File: src/rtl/pc_fetch_if.sv
// Instruction-memory fetch bus: request/address out, ack/data back.
interface pc_fetch_if;
    logic        imem_req;
    logic [29:0] imem_addr;
    logic        imem_ack;
    logic [31:0] imem_rdata;

    // Fetch side drives the request and word address.
    modport master (
        output imem_req,
        output imem_addr,
        input  imem_ack,
        input  imem_rdata
    );

    // Memory side answers with ack and data.
    modport slave (
        input  imem_req,
        input  imem_addr,
        output imem_ack,
        output imem_rdata
    );
endinterface

File: src/rtl/pc_fetch.sv
// Program-counter register and instruction-fetch sequencer.
// FETCH requests the word at pc until ack, HOLD presents the instruction
// to decode until it commits, HALTED is terminal until reset.
module pc_fetch #(
    parameter logic [31:0] RESET_PC = 32'h0000_3000
) (
    input  logic        clk,
    input  logic        rst,
    input  logic [29:0] npc,
    input  logic        stall,
    input  logic        halt,
    output logic [29:0] pc,
    pc_fetch_if.master  imem,
    output logic [31:0] instr,
    output logic        instr_valid,
    output logic [31:0] retire_cnt,
    output logic        halted
);

    localparam logic [1:0] S_FETCH  = 2'd0;
    localparam logic [1:0] S_HOLD   = 2'd1;
    localparam logic [1:0] S_HALTED = 2'd2;

    logic [1:0]  state;
    logic [29:0] pc_q;
    logic [31:0] instr_q;
    logic [31:0] cnt_q;

    // Sequencer: latch on ack in FETCH, commit on !stall in HOLD.
    always_ff @(posedge clk or negedge rst) begin
        if (!rst) begin
            state   <= S_FETCH;
            pc_q    <= RESET_PC[31:2];
            instr_q <= 32'd0;
            cnt_q   <= 32'd0;
        end else begin
            case (state)
                S_FETCH: begin
                    if (imem.imem_ack) begin
                        instr_q <= imem.imem_rdata;
                        state   <= S_HOLD;
                    end
                end
                S_HOLD: begin
                    // halt only matters on the commit cycle
                    if (!stall) begin
                        pc_q  <= npc;
                        cnt_q <= cnt_q + 32'd1;
                        state <= halt ? S_HALTED : S_FETCH;
                    end
                end
                S_HALTED: state <= S_HALTED;
                default:  state <= S_FETCH;
            endcase
        end
    end

    // Outputs decoded straight from state; address is always pc.
    always_comb begin
        pc             = pc_q;
        instr          = instr_q;
        retire_cnt     = cnt_q;
        imem.imem_req  = (state == S_FETCH);
        imem.imem_addr = pc_q;
        instr_valid    = (state == S_HOLD);
        halted         = (state == S_HALTED);
    end

endmodule

File: src/flat_wrapper.sv
// flat-port wrapper written by rule: the top's interface ports become plain ports
module pc_fetch_flat 
#(
    parameter logic [31:0] RESET_PC = 32'h0000_3000
)
  (clk, rst, npc, stall, halt, pc, instr, instr_valid, retire_cnt, halted, imem_imem_req, imem_imem_addr, imem_imem_ack, imem_imem_rdata);
  pc_fetch_if imem_i ();
  input  logic clk;
  input  logic rst;
  input  logic [29:0] npc;
  input  logic stall;
  input  logic halt;
  output logic [29:0] pc;
  output logic [31:0] instr;
  output logic instr_valid;
  output logic [31:0] retire_cnt;
  output logic halted;
  output wire logic [$bits(imem_i.imem_req)-1:0] imem_imem_req;
  output wire logic [$bits(imem_i.imem_addr)-1:0] imem_imem_addr;
  input wire logic [$bits(imem_i.imem_ack)-1:0] imem_imem_ack;
  input wire logic [$bits(imem_i.imem_rdata)-1:0] imem_imem_rdata;
  assign imem_imem_req = imem_i.imem_req;
  assign imem_imem_addr = imem_i.imem_addr;
  assign imem_i.imem_ack = imem_imem_ack;
  assign imem_i.imem_rdata = imem_imem_rdata;
  pc_fetch #(.RESET_PC(RESET_PC)) u_core (.clk(clk), .rst(rst), .npc(npc), .stall(stall), .halt(halt), .pc(pc), .imem(imem_i), .instr(instr), .instr_valid(instr_valid), .retire_cnt(retire_cnt), .halted(halted));
endmodule
File: config.mk
export PLATFORM = asap7
export DESIGN_NAME = pc_fetch_flat
export DESIGN_NICKNAME = d
export VERILOG_FILES = /design/src/rtl/pc_fetch_if.sv /design/src/rtl/pc_fetch.sv /design/src/flat_wrapper.sv
export SDC_FILE = /design/constraint.sdc
export NUM_CORES = 1
export LEC_CHECK = 0
export ABC_CLOCK_PERIOD_IN_PS = 270
export BUFFER_PORTS_ARGS = -buffer_cell BUFx2_ASAP7_75t_R
export CORE_MARGIN = 1
export CORE_UTILIZATION = 45
export CORNER = BC
export CTS_BUF_LIST = BUFx4_ASAP7_75t_R
export DETAILED_ROUTE_END_ITERATION = 6
export GPL_ROUTABILITY_DRIVEN = 1
export PLACE_DENSITY = 0.74
export RECOVER_POWER = 100
export SYNTH_ARGS = -nofsm -noshare
export SYNTH_HDL_FRONTEND = slang
export SYNTH_SLANG_ARGS = --single-unit
File: constraint.sdc
# times in ps, capacitances in fF
create_clock -name clk -period 270 [get_ports clk]
set_clock_uncertainty 20 [all_clocks]
set_input_delay 54 -clock clk [delete_from_list [all_inputs] [get_ports clk]]
set_output_delay 54 -clock clk [all_outputs]
set_load 1 [all_outputs]
# == Word-level counts from Yosys, hierarchy flattened ==
# Cells that the tools add are included.
# op_classes
add_sub_neg,1
n_eq_ne,4
n_mux,4
bitwise_logic,1
n_reduce_logical,4
# ops
cell,n
"32-bit by 1-bit adder with 32-bit output, second input constant",1
2-bit 2-to-1 mux,3
2-bit case mux with 3 select lines,1
2-bit AND reduction,3
"2-bit by 1-bit == test with 1-bit output, second input constant",1
"2-bit == test, second input constant",1
2-bit zero test,1
"2-bit by 1-bit != test with 1-bit output, second input constant",1
"2-bit != test, second input constant",1
1-bit inverter,1
# word_totals
register_bits,96
input_bits,67
out_inout_bits,127
word_cells,18

# == Logic depth before layout (Yosys ltp) ==
# Gate-level depths: netlist (run 1).
# logic_depth
depth_word,3
mapped_depth,6
ltp_nobuf,5

# == Worst setup path after synthesis (run 1) ==
# Ideal clock, no wire load.
# synth_path
path_kind,register to register
from,register u_core.cnt_q[3] (netlist: u_core.retire_cnt[3])
to,register u_core.cnt_q[20] (netlist: u_core.retire_cnt[20])
setup_ps,15.3
t_arrival_ps,200.3
required_time_ps,234.7
path_slack_ps,34.4
path_stages_with_launch,7
n_path_buf,1
synth_period_minus_slack_ps,235.6
cell_sequence,DFFASRHQNx1 -> OR4x1 -> OR4x1 -> BUFx6f -> OR4x1 -> OR5x1 -> XNOR2x1
# synth_via
elab_chain_cells,1
# synth_rtl
element,line,text
start: declaration,pc_fetch.sv:27,logic [31:0] cnt_q;
start signal: assignment,pc_fetch.sv:48,cnt_q <= cnt_q + 32'd1;
32-bit by 1-bit adder with 32-bit output,pc_fetch.sv:48,
# No other way between the ends.
# A chain may end at the register's enable or synchronous reset.

# == Worst setup path in the final report (run 1) ==
# layout_path
from,register u_core.state[0]
to,register u_core.instr_q[4] (netlist: u_core.instr[4])
# layout_via
elab_chain_cells,2
# layout_rtl
element,line,text
start: declaration,pc_fetch.sv:24,logic [1:0] state;
start signal: assignment,pc_fetch.sv:49,state <= halt ? S_HALTED : S_FETCH;
2-bit zero test,pc_fetch.sv:37,case (state)
2-bit AND reduction (no source line),n/a,
end signal: assignment,pc_fetch.sv:40,instr_q <= imem.imem_rdata;
end: declaration,pc_fetch.sv:26,logic [31:0] instr_q;
# No other way between the ends.

==> results of run 1 <==
## worst min path at each step
stage                               start                        end  depth (start not counted)
finish                                rst   u_core.imem.imem_addr[3]                          2
global route                          rst   u_core.imem.imem_addr[6]                          2
CTS                                   rst   u_core.imem.imem_addr[8]                          2
detailed placement  u_core.retire_cnt[29]      u_core.retire_cnt[29]                          2
global placement    u_core.retire_cnt[29]      u_core.retire_cnt[29]                          2
floorplan                             rst  u_core.imem.imem_addr[10]                          0
## flip-flops by register name, summed over array words and instances, names as in the netlist
register and count:
u_core.state 2, u_core.imem.imem_addr 30, u_core.instr 32, u_core.retire_cnt 32
## kinds of logic (layout without fill, tap and decap cells)
family,count (synthesis),count (layout)
xor+xnor,29,29
compound gates,67,67
other cells,1,96
flops,96,96
simple gates,116,116
buf+inv,143,379
## synth_stat cells, drive strengths merged
library cell  count
AND2              6
AND3              2
AO21             65
BUF              46
DFFASRHQN        96
INV              97
NOR2             67
OAI21             2
OR2               2
OR3              11
OR4              22
OR5               6
TIEHI             1
XNOR2            29
## where the power goes
group          internal [W]  switching, W  leakage, nW  total (W)
sequential         0.000801      0.000169         11.2   0.000970
clock             0.0000957      0.000171        0.957   0.000267
combinational      0.000576      0.000483         27.3    0.00106
## routing by layer
metal | vias to the layer above | part of all wire (%) | wire, um
M7 | - | 0 | 0
M6 | 0 | 0 | 0
M2 | 2654 | 35 | 517
M5 | 0 | 6.1 | 90
M1 | 1909 | - | -
M3 | 428 | 44 | 647
M4 | 104 | 14 | 212
## metrics by stage
step | hold slack [ps] | instances | util [%] | power (W) | setup WS [ps]
5_1_grt | 2.97 | 871 | 62.8 | 0.00238 | 10.7
2_1_floorplan | 8.21 | 547 | - | 0.00168 | 34.5
3_5_place_dp | 29.0 | 790 | 59.0 | 0.00204 | 17.9
6_report | 4.02 | 871 | 62.8 | 0.00230 | 14.9
4_1_cts | 4.49 | 871 | 63.3 | 0.00232 | 23.4
3_3_place_gp | 26.8 | 790 | 59.0 | 0.00202 | 19.7
## cell type report
| cell class | instances | area share (%) |
|---|---|---|
| flip-flops and latches | 96 | 40.7 |
| multi-input cells | 212 | 23.8 |
| repair buffers | 266 | 21.7 |
| inverters | 97 | 4.75 |
| tie cells | 96 | 4.70 |
| well taps | 88 | 2.87 |
| clock buffers | 10 | 1.14 |
| clock inverters | 6 | 0.391 |
## what timing repair did
item | 4_1_cts | 5_1_grt
setup buffers | 0 | 0
hold buffers | 65 | 0
hold endpoints to repair | 82 | 0
endpoints found under the setup margin | 0 | 0
==> metrics.cfg, run 1 <==
[global_routing]
grtUsagem4_pct=3.70
grt_usage_pct=8.96
grt_pass1_wl_mm=2.29
grt_pass1_vias=4827
grt.m2_usage_pct=20.8
use_m3_pct=15.9
overflow=0
top_usage_layer=M2
grt_max_degree=77

[clock_tree]
clk_pin_slew_worst_paths_ps=20
cts_buffer_depth=2
cts.sinks=96
cts_root_buffer=BUFx4
cts_tree=done
clk_latency_ps=49
cts_made_buffers=9
htree_levels=3
cts_resized=0

[final_layout]
num_antenna_cells=0
area.growth.synth_to_final_pct=36.8
regArea_um2=36.4
layout.cells.most_common=BUFx2
final_area_um2=89.4
drive_above_1_share_pct=40.5
multiInputGateArea_um2=21.2
num-nets-final=845
n_fill_cell=713
final_cell_mix=BUFx2, INVx1, DFFASRHQNx1, TIEHIx1, NOR2x1

[logic_synthesis]
synth_compound_area_share_pct=9.06
synthesis.area_um2=65.3
yosys.area_share.adder_pct=0
ys_types=16
syn_inst=452
synth_comb_area_leader=simple AND/OR/NAND/NOR gates
ys_ff_latch=96
synthSimpleGateAreaFrac_pct=16.3
synth_top_area_cell=DFFASRHQNx1
synthTopCellsByArea=DFFASRHQNx1, NOR2x1, AO21x1
synth_warnings=1
syn_avg_cell_area_um2=0.145
synth_top_cell_area_share_pct=55.7
synth_seq_area_share_pct=55.7
synth_xor_area_share_pct=7.16

[worst_setup_path]
path_class=flip-flop to flip-flop
cp.depth=4
cp-start-kind=flip-flop
reg2reg_to=u_core.instr[4]
crit_path_cell_trace=AND3x1 -> BUFx2 -> NOR2x1 -> AO21x1
r2r_cells=4
worst-path-buf-inv=1
cpMaxStageDelayCell=AND3x1
cp-endpoint=u_core.instr[4]
crit_required_ps=294
cp-end-kind=flip-flop
timing.rr.start=u_core.state[0]
cp_max_fo=23
crit_family=simple AND/OR/NAND/NOR gates
crit_path_max_incr_delay_ps=75
ff2ff_setup_slack_ps=15
crit_path_start=u_core.state[0]
worst_ep_arrival_time_ps=279

[die]
core_um2=142
pin_count=194
fp-row-count=44
initial_core_util_pct=45.9
die_h_um=14.1
die_x_um=14.1
dieArea_um2=197

[detailed_routing]
wl_per_cell_um=1.69
vias_per_cell=5.85
drcViolationCount=0
drt_iter0_drc=217
drtAntennaViolNets=0
dr.pass1.iters=4
wirelength_mm=1.47
dr_total_vias=5095

[power]
vdd_ir_drop_max_mv=5.26
power_density_mw_per_mm2=25700
p_leak_nw=39.5

[worst_hold_path]
hold_path_class=input port to asynchronous set/reset pin

[outcome]
status=finished, final reports clean

[timing]
min_period_over_period_pct=94.5
hold_viol=0
max-slew-margin-rel_pct=12.3
fmax_mhz=3920
fin_crit_ps=255
slew_viol_final=0
fin_setup_tns_ps=0
rsz0062_at_grt=false
tightest_slew_ps=280
finalSetupViolCount=0

[placement]
post_dp_cell_area_um2=84.0
numPortBuffers=193
hpwlAfterDp_mm=1.10
place_congestion=0.557

[flow_run]
cap_violations=0

Power figures use the tool's default switching activity.
==> run 2, diff against run 1 <==
- ABC_CLOCK_PERIOD_IN_PS: 270 -> 250
- clock period: 270 -> 250 ps (I/O delays scaled with it)
==> run 2 against run 1 <==
  * Routed wire length rose by 0.75%
  * Sequential cell count did not move
  * First-iteration DRC count decreased by 32%
  * Global-route usage grew 0.13 points
  * Clock power grew 12%
  * Utilization rose by 0.74 points
  * Clock-buffer cell count did not move
  * Sequential share of layout area fell by 0.47 points
  * Critical path type unchanged
  * Highest routed layer unchanged
==> metrics.cfg, run 2 (synthesized netlist as in run 1, its figures left out) <==
[outcome]
status=finished, final reports clean  ; unchanged

[clock_tree]
postCtsSetupBuffers=0  ; unchanged
cts_root_buffer=BUFx4  ; unchanged
cts.sinks=96  ; unchanged
clk_pin_slew_worst_paths_ps=21  ; was 20 ps
htree_levels=3  ; unchanged
clk_latency_ps=49  ; about the same
cts_tree=done  ; unchanged
hold_buffers=67  ; was 65
cts_buffer_depth=2  ; unchanged
cts_resized=0  ; unchanged
cts_made_buffers=9  ; unchanged

[worst_hold_path]
hold_path_class=input port to flip-flop  ; was input port to asynchronous set/reset pin

[die]
die_h_um=14.1  ; unchanged
dieArea_um2=197  ; unchanged
initial_core_util_pct=45.9  ; unchanged
pin_count=194  ; unchanged
fp-row-count=44  ; unchanged
core_um2=142  ; unchanged
die_x_um=14.1  ; unchanged

[timing]
finalSetupViolCount=0  ; unchanged
rsz0062_at_grt=false  ; unchanged
fin_setup_tns_ps=0  ; unchanged
tightest_slew_ps=318  ; was 280 ps
hold_ws_ps=2.90  ; was 4.02 ps
slew_viol_final=0  ; unchanged
hold_viol=0  ; unchanged
fmax_mhz=4120  ; was 3920 MHz
max-slew-margin-rel_pct=0.694  ; was 12.3%
min_period_over_period_pct=97.0  ; was 94.5%
fin_crit_ps=243  ; was 255 ps
setup_slack_ps=7.43  ; was 14.9 ps

[worst_setup_path]
crit_family=simple AND/OR/NAND/NOR gates  ; unchanged
crit_required_ps=268  ; was 294 ps
cp-start-kind=flip-flop  ; unchanged
cpMaxStageDelayCell=DFFASRHQNx1  ; was AND3x1
crit_path_cell_trace=OR4x1 -> OR4x1 -> BUFx2 -> OR2x2 -> OR4x1 -> XNOR2x2  ; was AND3x1 -> BUFx2 -> NOR2x1 -> AO21x1
worst-path-buf-inv=1  ; unchanged
cpMostUsedCell=OR4x1
cp_max_fo=7  ; was 23
crit_path_max_incr_delay_ps=48  ; was 75 ps
path_class=flip-flop to flip-flop  ; unchanged
worst_ep_arrival_time_ps=261  ; was 279 ps
cp-end-kind=flip-flop  ; unchanged

[detailed_routing]
dr_total_vias=5145  ; was 5,095
routed-wl-m3_um=652  ; was 647 um
wl_per_cell_um=1.67  ; was 1.69 um
drtAntennaViolNets=0  ; unchanged
dr.pass1.iters=4  ; unchanged
wl_m4_um=234  ; was 212 um
wl_m2_um=493  ; was 517 um
vias_per_cell=5.83  ; was 5.85
drt_iter0_drc=148  ; was 217
drcViolationCount=0  ; unchanged
highest_layer=M5  ; unchanged
wirelength_mm=1.48  ; was 1.47 mm

[placement]
numPortBuffers=193  ; unchanged
dp_cells=800  ; was 790
place_congestion=0.564  ; was 0.557
pre_cts_slack_ps=5.94  ; was 17.9 ps
hpwlAfterDp_mm=1.10  ; about the same

[final_layout]
final_cell_mix=BUFx2, INVx1, DFFASRHQNx1, TIEHIx1, NOR2x1  ; unchanged
area.growth.synth_to_final_pct=38.4  ; was 36.8%
multiInputGateArea_um2=21.3  ; was 21.2 um2
n_fill_cell=731  ; was 713
num-nets-final=857  ; was 845
layout.cells.most_common=BUFx2  ; unchanged
drive_above_1_share_pct=41.5  ; was 40.5%
instances_no_fill=883  ; was 871
num_antenna_cells=0  ; unchanged
regArea_um2=36.4  ; unchanged

[power]
power.switching_w=0.000905  ; was 0.000824 W
seqPwrFrac_pct=41.0  ; was 42.2%
intPower_w=0.00162  ; was 0.00147 W
p_clk_share_pct=11.8  ; was 11.6%
p_sw_share_pct=35.9  ; about the same
power_density_mw_per_mm2=27900  ; was 25,700 mW/mm2
vdd_ir_drop_max_mv=7.72  ; was 5.26 mV
fin_total_pwr_w=0.00252  ; was 0.00230 W
p_leak_nw=40.4  ; was 39.5 nW
power_frac_comb_pct=47.2  ; was 46.1%

[global_routing]
grt_pass1_vias=4941  ; was 4,827
grt_usage_pct=9.09  ; was 8.96%
grt_max_degree=77  ; unchanged
overflow=0  ; unchanged
grt_pass1_wl_mm=2.31  ; was 2.29 mm

[flow_run]
cap_violations=0  ; unchanged

run 2: worst register-to-register path, stage delays in order, from the launching register on:
cell and delay (ps):
DFFASRHQNx1 48, OR4x1 28, OR4x1 39, BUFx2 28, OR2x2 22, OR4x1 27
XNOR2x2 21
run 2: path summary, 6_finish.rpt:
check                                           start                   endpoint  slack, ps  cells past startpoint
worst max-delay path             u_core.retire_cnt[1]      u_core.retire_cnt[17]          7                      6
worst min-delay path                          npc[10]  u_core.imem.imem_addr[10]          3                      3
worst max register to register   u_core.retire_cnt[1]      u_core.retire_cnt[17]          7                      6
worst min register to register  u_core.retire_cnt[29]      u_core.retire_cnt[29]         29                      2
max in group asynchronous                         rst      u_core.retire_cnt[23]         34                      4
min in group asynchronous                         rst   u_core.imem.imem_addr[3]         10                      3
run 2: power by group through the flow:
stage               sequential [W]  clock, W  combinational [W]
finish                     0.00103  0.000298            0.00119
global route               0.00105  0.000318            0.00125
CTS                        0.00103  0.000304            0.00120
detailed placement         0.00105         0            0.00117
global placement           0.00104         0            0.00116
floorplan                  0.00104         0           0.000769
run 2: cell type report:
class / count / area share [%]
Inverter: 97 / 4.69
Tap cell: 88 / 2.84
Clock inverter: 6 / 0.467
Clock buffer: 10 / 1.13
Sequential cell: 96 / 40.2
Tie cell: 96 / 4.64
Multi-Input combinational cell: 212 / 23.5
Timing Repair Buffer: 278 / 22.5
run 2: metrics by stage:
step	utilization [%]	cell area, um2
after floorplan	-	69.5
after global placement	59.5	84.8
after detailed placement	59.5	84.8
after CTS	64.0	91.1
after global routing	63.5	90.5
final	63.5	90.5
run 2: per-layer routing:
metal | track usage (%) | up-vias
M6 | 0 | 0
M4 | 3.80 | 102
M5 | 4.41 | 0
M3 | 16.2 | 448
M7 | 0 | -
M1 | - | 1934
M2 | 20.9 | 2661
==> run 3, diff against run 2 <==
- CORE_ASPECT_RATIO: not set -> 1.75
==> run 3 against run 2 <==
  * Clock-buffer cell count is the same
  * Sequential cell count is the same
  * Register-to-register slack lost 2 ps
  * First-iteration DRC count shrank 9.5%
  * Design area grew 0.93%
  * Die area grew 0.96%
  * Via count shrank 1.3%
==> metrics.cfg, run 3 (synthesized netlist as in run 1, its figures left out) <==
[worst_hold_path]
hold_path_class=input port to flip-flop  ; unchanged

[clock_tree]
clk_pin_slew_worst_paths_ps=23  ; was 21 ps
cts_tree=done  ; unchanged
htree_levels=3  ; unchanged
cts_buffer_depth=2  ; unchanged
cts_root_buffer=BUFx4  ; unchanged
postCtsSetupBuffers=0  ; unchanged
cts_made_buffers=9  ; unchanged
clk_latency_ps=48  ; was 49 ps
cts.sinks=96  ; unchanged

[die]
dieArea_um2=199  ; was 197 um2
die_h_um=17.9  ; was 14.1 um
fp-row-count=58  ; was 44
pin_count=194  ; unchanged
die_x_um=11.1  ; was 14.1 um
core_um2=142  ; about the same
initial_core_util_pct=46.0  ; was 45.9%

[detailed_routing]
wirelength_mm=1.51  ; was 1.48 mm
drtAntennaViolNets=0  ; unchanged
vias_per_cell=5.57  ; was 5.83
wl_per_cell_um=1.66  ; was 1.67 um
drt_iter0_drc=134  ; was 148
drcViolationCount=0  ; unchanged
dr.pass1.iters=3  ; was 4
dr_total_vias=5077  ; was 5,145

[global_routing]
grt_pass1_wl_mm=2.41  ; was 2.31 mm
overflow=0  ; unchanged
grt_usage_pct=9.27  ; was 9.09%
grt_max_degree=65  ; was 77
grt_pass1_vias=5122  ; was 4,941

[power]
vdd_ir_drop_max_mv=7.65  ; was 7.72 mV
p_leak_nw=40.4  ; about the same
power_density_mw_per_mm2=27600  ; was 27,900 mW/mm2

[timing]
slew_viol_final=0  ; unchanged
fin_crit_ps=244  ; was 243 ps
fmax_mhz=4100  ; was 4120 MHz
tightest_slew_ps=152  ; was 318 ps
min_period_over_period_pct=97.7  ; was 97.0%
hold_viol=0  ; unchanged
rsz0062_at_grt=false  ; unchanged
max-slew-margin-rel_pct=52.6  ; was 0.694%
fin_setup_tns_ps=0  ; unchanged
finalSetupViolCount=0  ; unchanged

[worst_setup_path]
cp_max_fo=7  ; unchanged
path_class=flip-flop to flip-flop  ; unchanged
worst-path-buf-inv=0  ; was 1
cpMaxStageDelayCell=DFFASRHQNx1  ; unchanged
worst_ep_arrival_time_ps=262  ; was 261 ps
crit_path_max_incr_delay_ps=49  ; was 48 ps
crit_required_ps=268  ; about the same
cpMostUsedCell=OR4x1  ; unchanged
crit_path_cell_trace=OR4x1 -> OR4x1 -> OR4x1 -> OR4x1 -> XNOR2x2  ; was OR4x1 -> OR4x1 -> BUFx2 -> OR2x2 -> OR4x1 -> XNOR2x2
cp-start-kind=flip-flop  ; unchanged
cp-end-kind=flip-flop  ; unchanged
crit_family=simple AND/OR/NAND/NOR gates  ; unchanged

[final_layout]
final_cell_mix=BUFx2, INVx1, DFFASRHQNx1, TIEHIx1, NOR2x1  ; unchanged
num-nets-final=857  ; unchanged
area.growth.synth_to_final_pct=39.7  ; was 38.4%
num_antenna_cells=0  ; unchanged
final_util_pct=64.3  ; was 63.5%
drive_above_1_share_pct=41.5  ; unchanged
instances_no_fill=911  ; was 883
layout.cells.most_common=BUFx2  ; unchanged

[placement]
dp_cells=828  ; was 800
hpwlAfterDp_mm=1.18  ; was 1.10 mm
place_congestion=0.540  ; was 0.564
numPortBuffers=193  ; unchanged

[outcome]
status=finished, final reports clean  ; unchanged

[flow_run]
cap_violations=0  ; unchanged

-- run 3: cell types whose count changed in the layout (fill, tap and decap cells not counted) --
cell    before  now
INVx4        1    0
INVx2        2    1
INVx3        3    2
BUFx3        1    2
INVx5        0    3
BUFx6f       1    0
-- run 3: per-stage QoR --
stage / hold WS [ps] / total power [W] / cell area (um2) / setup WS, ps
2_1_floorplan: 4.21 / 0.00181 / 69.5 / 14.5
3_3_place_gp: 27.1 / 0.00220 / 85.4 / 12.8
3_5_place_dp: 29.1 / 0.00222 / 85.4 / 10.1
4_1_cts: 2.02 / 0.00255 / 91.8 / 8.34
5_1_grt: 0.0719 / 0.00262 / 91.3 / 2.52
6_report: 2.90 / 0.00252 / 91.3 / 5.83
-- run 3: final cells by class --
class | instances | area [um2]
Clock buffer | 10 | 1.02
Clock inverter | 6 | 0.510
Fill cell | 717 | 50.8
Inverter | 97 | 4.24
Multi-Input combinational cell | 212 | 21.3
Sequential cell | 96 | 36.4
Tap cell | 116 | 3.38
Tie cell | 96 | 4.20
Timing Repair Buffer | 278 | 20.3
-- run 3: path summary, 6_finish.rpt --
check,from,endpoint,slack (ps),depth (start not counted)
max in group asynchronous,rst,u_core.imem.imem_addr[27],113,4
min reg2reg,u_core.retire_cnt[29],u_core.retire_cnt[29],29,2
max reg2reg,u_core.retire_cnt[1],u_core.retire_cnt[31],6,5
min,npc[10],u_core.imem.imem_addr[10],3,3
max,u_core.retire_cnt[1],u_core.retire_cnt[31],6,5
min in group asynchronous,rst,u_core.imem.imem_addr[12],8,3
-- run 3: what timing repair did --
action,in CTS,in global routing
endpoints found under the hold margin,83,0
hold buffers,67,0
endpoints found under the setup margin,0,0
gates resized for setup,0,0
-- run 3: metal layers --
| layer | vias up | wire [um] | track usage [%] |
|---|---|---|---|
| M1 | 1934 | - | - |
| M2 | 2637 | 448 | 17.5 |
| M3 | 388 | 801 | 20.7 |
| M4 | 118 | 166 | 3.04 |
| M5 | 0 | 91 | 3.81 |
| M6 | 0 | 0 | 0 |
| M7 | - | 0 | 0 |
-- run 3: power breakdown --
group | switching (W) | internal [W]
Sequential | 0.000174 | 0.000863
Combinational | 0.000535 | 0.000637
Clock | 0.000200 | 0.000111
-- run 3: tightest hold or removal path, cell delays in order --
cell and delay, ps:
BUFx2 10, BUFx2 12, AO21x1 14
